[src/rtl/uart_rx_deser_frame.sv]
// UART receive deserializer/deframer.
// Consumes a validated start pulse plus one strobe per sampled bit, counts the
// bits itself, assembles DATA_W data bits in either order, checks optional
// parity and one or two stop bits, and holds each frame in a valid/ready
// output register together with its parity and framing flags.
//
// Output handshake: m_valid stays high, with m_data/par_err/frm_err frozen,
// until a cycle where m_valid && m_ready; that cycle consumes the frame. A
// frame completing while an unconsumed frame is held (and not being consumed
// in that same cycle) is dropped and overrun pulses for one cycle.
module uart_rx_deser_frame #(
  parameter int DATA_W    = 8,
  parameter int MSB_FIRST = 0,
  parameter int PAR_EN    = 1,
  parameter int PAR_ODD   = 0,
  parameter int STOP_BITS = 1
) (
  input  logic              clk,
  input  logic              rst,
  input  logic              start_ok,
  input  logic              sampled_bit,
  input  logic              smpl_ready,
  output logic [DATA_W-1:0] m_data,
  output logic              m_valid,
  input  logic              m_ready,
  output logic              par_err,
  output logic              frm_err,
  output logic              overrun,
  output logic              busy,
  output logic [1:0]        state_dbg
);

  typedef enum logic [1:0] {
    S_IDLE   = 2'd0,
    S_DATA   = 2'd1,
    S_PARITY = 2'd2,
    S_STOP   = 2'd3
  } state_t;

  localparam int CNT_MAX = (DATA_W > STOP_BITS) ? DATA_W : STOP_BITS;
  localparam int CNT_W   = $clog2(CNT_MAX + 1);
  localparam logic [CNT_W-1:0] DATA_LAST = CNT_W'(DATA_W - 1);
  localparam logic [CNT_W-1:0] STOP_LAST = CNT_W'(STOP_BITS - 1);
  localparam logic PAR_ODD_B = (PAR_ODD != 0);

  state_t             state_q, state_d;
  logic [CNT_W-1:0]   cnt_q;
  logic [DATA_W-1:0]  shreg_q;
  logic               acc_q;
  logic               par_frame_q;
  logic               stop_err_q;

  // control strobes decoded from the current state
  logic frame_start;
  logic data_shift;
  logic par_sample;
  logic stop_sample;
  logic commit;

  // State register
  always_ff @(posedge clk or posedge rst) begin
    if (rst) state_q <= S_IDLE;
    else     state_q <= state_d;
  end

  // Next-state logic; start_ok only matters in IDLE
  always_comb begin
    state_d = state_q;
    case (state_q)
      S_IDLE:   if (start_ok) state_d = S_DATA;
      S_DATA:   if (smpl_ready && cnt_q == DATA_LAST)
                  state_d = (PAR_EN != 0) ? S_PARITY : S_STOP;
      S_PARITY: if (smpl_ready) state_d = S_STOP;
      S_STOP:   if (smpl_ready && cnt_q == STOP_LAST) state_d = S_IDLE;
      default:  state_d = S_IDLE;
    endcase
  end

  // Output decode: which datapath action the current state performs
  always_comb begin
    frame_start = 1'b0;
    data_shift  = 1'b0;
    par_sample  = 1'b0;
    stop_sample = 1'b0;
    commit      = 1'b0;
    case (state_q)
      S_IDLE:   frame_start = start_ok;
      S_DATA:   data_shift  = smpl_ready;
      S_PARITY: par_sample  = smpl_ready;
      S_STOP: begin
        stop_sample = smpl_ready;
        commit      = smpl_ready && (cnt_q == STOP_LAST);
      end
      default: ;
    endcase
  end

  // Bit counter, cleared whenever the FSM enters a new state
  always_ff @(posedge clk or posedge rst) begin
    if (rst)                          cnt_q <= '0;
    else if (state_d != state_q)      cnt_q <= '0;
    else if (data_shift || stop_sample) cnt_q <= cnt_q + 1'b1;
  end

  // Shift register, parity accumulator and per-frame error flags
  always_ff @(posedge clk or posedge rst) begin
    if (rst) begin
      shreg_q     <= '0;
      acc_q       <= 1'b0;
      par_frame_q <= 1'b0;
      stop_err_q  <= 1'b0;
    end else begin
      if (frame_start) begin
        shreg_q     <= '0;
        acc_q       <= 1'b0;
        par_frame_q <= 1'b0;
        stop_err_q  <= 1'b0;
      end
      if (data_shift) begin
        if (MSB_FIRST != 0) shreg_q <= {shreg_q[DATA_W-2:0], sampled_bit};
        else                shreg_q <= {sampled_bit, shreg_q[DATA_W-1:1]};
        acc_q <= acc_q ^ sampled_bit;
      end
      if (par_sample)
        par_frame_q <= ((acc_q ^ sampled_bit) != PAR_ODD_B);
      if (stop_sample && !sampled_bit)
        stop_err_q <= 1'b1;
    end
  end

  // Output register: load on commit when free or being drained, else flag overrun
  always_ff @(posedge clk or posedge rst) begin
    if (rst) begin
      m_data  <= '0;
      m_valid <= 1'b0;
      par_err <= 1'b0;
      frm_err <= 1'b0;
      overrun <= 1'b0;
    end else begin
      overrun <= 1'b0;
      if (commit) begin
        if (!m_valid || m_ready) begin
          m_data  <= shreg_q;
          par_err <= par_frame_q;
          frm_err <= stop_err_q | ~sampled_bit;
          m_valid <= 1'b1;
        end else begin
          overrun <= 1'b1;
        end
      end else if (m_valid && m_ready) begin
        m_valid <= 1'b0;
      end
    end
  end

  assign busy      = (state_q != S_IDLE);
  assign state_dbg = state_q;

endmodule

[config.mk]
export PLATFORM = ihp-sg13g2
export DESIGN_NAME = uart_rx_deser_frame
export DESIGN_NICKNAME = d
export VERILOG_FILES = /design/src/rtl/uart_rx_deser_frame.sv
export SDC_FILE = /design/constraint.sdc
export NUM_CORES = 1
export LEC_CHECK = 0
export ABC_AREA = 1
export ABC_CLOCK_PERIOD_IN_PS = 1900
export BUFFER_PORTS_ARGS = -buffer_cell sg13g2_buf_2
export CAP_MARGIN = 40
export CORE_MARGIN = 20
export CORE_UTILIZATION = 50
export CTS_CLUSTER_DIAMETER = 150
export DETAILED_ROUTE_END_ITERATION = 7
export PLACE_DENSITY = 0.71
export SYNTH_ARGS = -nofsm -noshare
export SYNTH_HDL_FRONTEND = slang
export SYNTH_SLANG_ARGS = --single-unit
[constraint.sdc]
create_clock -name clk -period 1.9 [get_ports clk]
set_clock_uncertainty 0.05 [all_clocks]
set_input_delay 0.095 -clock clk [delete_from_list [all_inputs] [get_ports clk]]
set_output_delay 0.095 -clock clk [all_outputs]
set_load 0.02 [all_outputs]
==> results.cfg, run 1 <==
[setup_path]
crit_fanout = 8
crit_path_max_incr_delay_ns = 0.25
cp-start-kind = flip-flop
reg2reg_slack_ns = 0.74
crit_top_cell = buf_1
r2r_cells = 6
r2r_start = state_dbg[0]$_DFF_PP0_
r2r-end = frm_err$_DFFE_PP0P_
cp_cell_sequence = nand2_1 > nor2_2 > nand2_2 > buf_1 > buf_1 > o21ai_1
path_buf_inv = 2
cp.arrival_ns = 1.22
crit_type = flip-flop to flip-flop
required_ns = 1.95
slowest_stage = dfrbpq_1
cpLargestDelayFamily = simple AND/OR/NAND/NOR gates
cp-end-kind = flip-flop

[clock_tree]
clock_latency_ns = 0.23
cts_tree = built
cts-hold-fix-buffers = 0
cts.clk_slew.worst_paths_ns = 0.05
clock_path_buffers = 2
cts_made_buffers = 9
ctsResizeCount = 0
htree_levels = 3
cts-root-buf = buf_2
post_cts.repair.setup_buffers = 0
cts_sinks = 29

[routing]
wl_per_cell_um = 19.6
wl_metal2_um = 1790
antenna_left = 0
route.detailed.drc = 0
drt_iter0_drc = 30
wl_metal4_um = 50
vias = 968
drt_first_pass_iters = 4
dr_wl_metal3_um = 1570
drt_wl_total_um = 3410
vias_per_cell = 5.56

[yosys]
synth_flop_cell = dfrbpq_1
syn_area_per_cell_um2 = 16.9
synth_warnings = 1
yosysMostFrequentCell = dfrbpq_1
syn_area_um2 = 2340
synth_area_leaders = dfrbpq_1, nand2_1, o21ai_1
yosys-top-cells-count = dfrbpq_1, nand2_1, inv_1, o21ai_1, nor3_1
synth_top_area_share_pct = 60.7
syn_inst = 138
ys_seq_area_share_pct = 60.7
synth_cell_type_count = 22
ys_seq_elements = 29
synth_area_leader_cell = dfrbpq_1
synth_nets = 144

[floorplanning]
die_h_um = 108
fp.coreArea_um2 = 4380
row_count = 17
nWellTaps = 0
start_util_pct = 53.4
die_area_um2 = 11700
io_pins = 21
die-width_um = 108

[pwr]
power_leakage_nw = 119
vdd_drop_max_mv = 6.57
powerDensity_nw_per_um2 = 712
power_mw = 1.87

[finish]
seq_area_um2 = 1420
drive_gt1_share_pct = 23.0
nets = 179
multi_input_area_um2 = 742
final_cell_area_um2 = 2630
syn_to_final_growth_pct = 12.4
fillers = 243
antennaDiodeCount = 0

[timing]
slew_violations = 0
period_share_pct = 61.2
hold_viol = 0
setup_tns_ns = 0
rsz0062_at_grt = false
tightest_slew_ns = 0.211
max_freq_ghz = 0.860
finalSetupViolations = 0
fin_crit_ns = 1.16
final_critical_path_setup_slack_ns = 0.737
relSlewSlack_pct = 91.6
drv_fanout = 0

[worst_hold_path]
hold_depth = 3
min_path_type = primary input to flip-flop
hp-start = sampled_bit
holdPathEnd = shreg_q[7]$_DFFE_PP0P_

[grt]
grt_usage_pct = 4.58
overflow = 0
grt_first_pass_wirelength_um = 5880
grt_max_degree = 9
first_global_vias = 1044
antenna_found_initial = 0

[place]
gp_congestion = 0.510
dpl-instance-area_um2 = 2530
place_ws_ns = 0.759
dp_hpwl_um = 2680
port_buffers = 20

[outcome]
outcome = finished clean

[flow_run]
maxCapViolCount = 0
-- state kept, by name, indices dropped and copies added, names as in the netlist, 2 cells and up --
name / count
m_data: 8
shreg_q: 8
cnt_q: 4
state_dbg: 2
-- worst reg2reg max path: stages (launching register included) --
cell and delay [ns]:
dfrbpq_1 0.25, nand2_1 0.13, nor2_2 0.09, nand2_2 0.09, buf_1 0.15, buf_1 0.16, o21ai_1 0.11
-- worst max path at each step --
stage	start	to	slack, ns	depth (start not counted)
finish	state_dbg[0]$_DFF_PP0_	frm_err$_DFFE_PP0P_	0.74	6
global route	state_dbg[0]$_DFF_PP0_	frm_err$_DFFE_PP0P_	0.61	6
CTS	state_dbg[0]$_DFF_PP0_	frm_err$_DFFE_PP0P_	0.75	6
global placement	state_dbg[0]$_DFF_PP0_	frm_err$_DFFE_PP0P_	0.79	6
detailed placement	state_dbg[0]$_DFF_PP0_	frm_err$_DFFE_PP0P_	0.76	6
floorplan	state_dbg[0]$_DFF_PP0_	state_dbg[1]$_DFF_PP0_	1.02	5
-- stage by stage --
| stage | util (%) | std cells | hold WS [ns] |
|---|---|---|---|
| after floorplan | - | 138 | 0.144 |
| after global placement | 57.8 | 162 | 0.226 |
| after detailed placement | 57.8 | 162 | 0.231 |
| after CTS | 60.0 | 174 | 0.00525 |
| after global routing | 60.0 | 174 | 0.0118 |
| final | 60.0 | 174 | 0.0190 |
-- kinds of logic (layout without fill, tap and decap cells) --
group | Yosys count | in the layout | share of synthesized area [%]
AO/OA/AOI/OAI | 24 | 24 | 9.70
AND/OR/NAND/NOR | 55 | 55 | 20.2
buffers and inverters | 27 | 63 | 7.53
flip-flops | 29 | 29 | 60.7
XOR/XNOR | 3 | 3 | 1.86
-- cells in the final DEF (no fill, tap or decap), drive strengths merged --
cell    netlist  final
inv          23     26
nor2          6      6
a21o          1      1
xor2          1      1
nand3         4      4
nand3b        1      1
nor3          8      8
or2           1      1
a21oi         2      2
nand2        31     31
o21ai        21     21
buf           4     37
nand2b        2      2
xnor2         2      2
nor2b         2      2
dfrbpq       29     29
-- layout make-up --
| class | count | area share (%) |
|---|---|---|
| Multi-Input combinational cell | 82 | 28.2 |
| Timing Repair Buffer | 28 | 9.11 |
| Inverter | 23 | 4.90 |
| Clock buffer | 9 | 3.11 |
| Sequential cell | 29 | 54.0 |
| Clock inverter | 3 | 0.621 |
-- layer usage --
layer / track usage, % / part of all wire, % / vias up
Metal1: - / - / 527
Metal2: 11.4 / 53 / 428
Metal3: 7.41 / 46 / 13
Metal4: 0 / 1.5 / 0
Metal5: 0 / 0 / -
-- power by group --
part / total, mW / internal (mW) / switching, mW
logic: 0.441 / 0.167 / 0.274
clock network: 0.230 / 0.0971 / 0.133
registers: 1.20 / 1.13 / 0.0751
No activity file was read; power rests on OpenSTA's default activity.
==> run 2, diff against run 1 <==
Settings changed: ABC_CLOCK_PERIOD_IN_PS 1900 to 1000, PLACE_DENSITY 0.71 to 0.74.
Clock period 1.9 ns to 1 ns, I/O delays scaled along.
==> results.cfg, run 2 (synthesized netlist as in run 1, its figures left out) <==
[setup_path]
reg2reg_slack_ns = 0
r2r-end = m_data[6]$_DFFE_PP0P_
r2r_cells = 6
cp-start-kind = primary input
crit_fanout = 8
required_ns = 1.05
crit_type = primary input to flip-flop
cp-end-kind = flip-flop
cp.arrival_ns = 1.07
r2r_start = cnt_q[0]$_DFFE_PP0P_

[finish]
drive_gt1_share_pct = 29.5
nets = 188
fin_util_pct = 63.8
final_cell_mix = buf_2, dfrbpq_1, inv_1
antennaDiodeCount = 0
seq_area_um2 = 1430
final_cells = 183
multi_input_area_um2 = 767
fillers = 231
reg_top3 = m_data: 8 flops, shreg_q: 8 flops, cnt_q: 4 flops
layout_commonest_cell = buf_2
syn_to_final_growth_pct = 19.6

[floorplanning]
row_count = 17
die_area_um2 = 11700
die-width_um = 108
start_util_pct = 53.4
io_pins = 21
nWellTaps = 0
fp.coreArea_um2 = 4380
die_h_um = 108

[clock_tree]
cts_tree = built
cts_made_buffers = 9
clock_latency_ns = 0.23
cts-root-buf = buf_2
htree_levels = 3
cts_sinks = 29
clock_path_buffers = 2
cts.clk_slew.worst_paths_ns = 0.05

[pwr]
vdd_drop_max_mv = 14.9
power_mw = 3.68
power_leakage_nw = 113
powerDensity_nw_per_um2 = 1320

[grt]
grt_first_pass_wirelength_um = 6070
first_global_vias = 1038
overflow = 0
grt_max_degree = 9
grt_usage_pct = 4.72
antenna_found_initial = 0

[outcome]
violations = setup timing
outcome = finished with violations

[worst_hold_path]
hold_depth = 5
holdPathEnd = stop_err_q$_DFFE_PP0P_
hp-start = start_ok
min_path_type = primary input to flip-flop

[routing]
wl_metal4_um = 51
drt_iter0_drc = 67
wl_metal2_um = 2070
antenna_left = 0
drt_first_pass_iters = 4
drt_wl_total_um = 3850
dr_wl_metal3_um = 1740
vias = 1005
wl_per_cell_um = 21.1
vias_per_cell = 5.49
route.detailed.drc = 0

[place]
dp_hpwl_um = 2780
dp_cells = 162
gp_congestion = 0.501
port_buffers = 20

[timing]
final_critical_path_setup_slack_ns = -0.0231
finalSetupViolations = 10
rsz0062_at_grt = true
tightest_slew_ns = 0.241
drv_fanout = 0
fin_crit_ns = 1.02
period_share_pct = 102
relSlewSlack_pct = 90.4
slew_violations = 0
setup_tns_ns = -0.106
max_freq_ghz = 0.977
hold_viol = 0

[flow_run]
maxCapViolCount = 0
==> run 2: cell count changes in the layout (fill, tap and decap cells not counted), sizes merged <==
cell | before | now
dlygate4sd3 | 0 | 3
buf | 37 | 43
==> run 2: worst max-delay path by stage <==
| stage | startpoint | to | cells past startpoint |
|---|---|---|---|
| 3_5_place_dp | state_dbg[0]$_DFF_PP0_ | shreg_q[5]$_DFFE_PP0P_ | 5 |
| 3_3_place_gp | cnt_q[3]$_DFFE_PP0P_ | m_data[6]$_DFFE_PP0P_ | 6 |
| 4_1_cts | state_dbg[0]$_DFF_PP0_ | shreg_q[0]$_DFFE_PP0P_ | 5 |
| 6_report | smpl_ready | m_data[6]$_DFFE_PP0P_ | 7 |
| 2_1_floorplan | state_dbg[0]$_DFF_PP0_ | state_dbg[1]$_DFF_PP0_ | 5 |
| 5_1_grt | cnt_q[0]$_DFFE_PP0P_ | m_data[1]$_DFFE_PP0P_ | 7 |
==> run 2: worst max-delay path, stage by stage <==
cell           delay (ns)
dlygate4sd3_1        0.34
buf_2                0.10
nand3_1              0.13
nor2_2               0.11
nand2_2              0.14
buf_8                0.12
o21ai_1              0.08
==> run 2: timing repair <==
action	4_1_cts	5_1_grt
setup buffers	0	6
hold endpoints to repair	4	0
setup endpoints to repair	0	22
hold buffers	3	0
gates resized for setup	0	13
==> run 2: stage by stage <==
step / cell area [µm²] / hold WS, ns / setup WS, ns
6_report: 2800 / 0.101 / -0.0231
5_1_grt: 2800 / 0.106 / -0.0856
4_1_cts: 2700 / 0.0950 / 0.00204
3_5_place_dp: 2550 / 0.208 / 0.0298
3_3_place_gp: 2550 / 0.201 / 0.0624
2_1_floorplan: 2340 / 0.0994 / 0.120
==> run 2: final cells by class <==
cell class	instances	area share, %
Inverter	23	4.61
Multi-Input combinational cell	82	27.4
Sequential cell	29	51.1
Clock buffer	9	2.92
Clock inverter	3	0.584
Timing Repair Buffer	37	13.4
==> run 2: metal layers <==
| layer | GRT usage, % | share of wire (%) | vias to the layer above |
|---|---|---|---|
| Metal1 | - | - | 547 |
| Metal2 | 11.3 | 54 | 448 |
| Metal3 | 7.98 | 45 | 10 |
| Metal4 | 0 | 1.3 | 0 |
| Metal5 | 0 | 0 | - |
==> run 2: power by group <==
part / switching, mW / internal [mW] / total, mW
Sequential: 0.157 / 2.15 / 2.31
Clock: 0.261 / 0.185 / 0.446
Combinational: 0.553 / 0.374 / 0.927
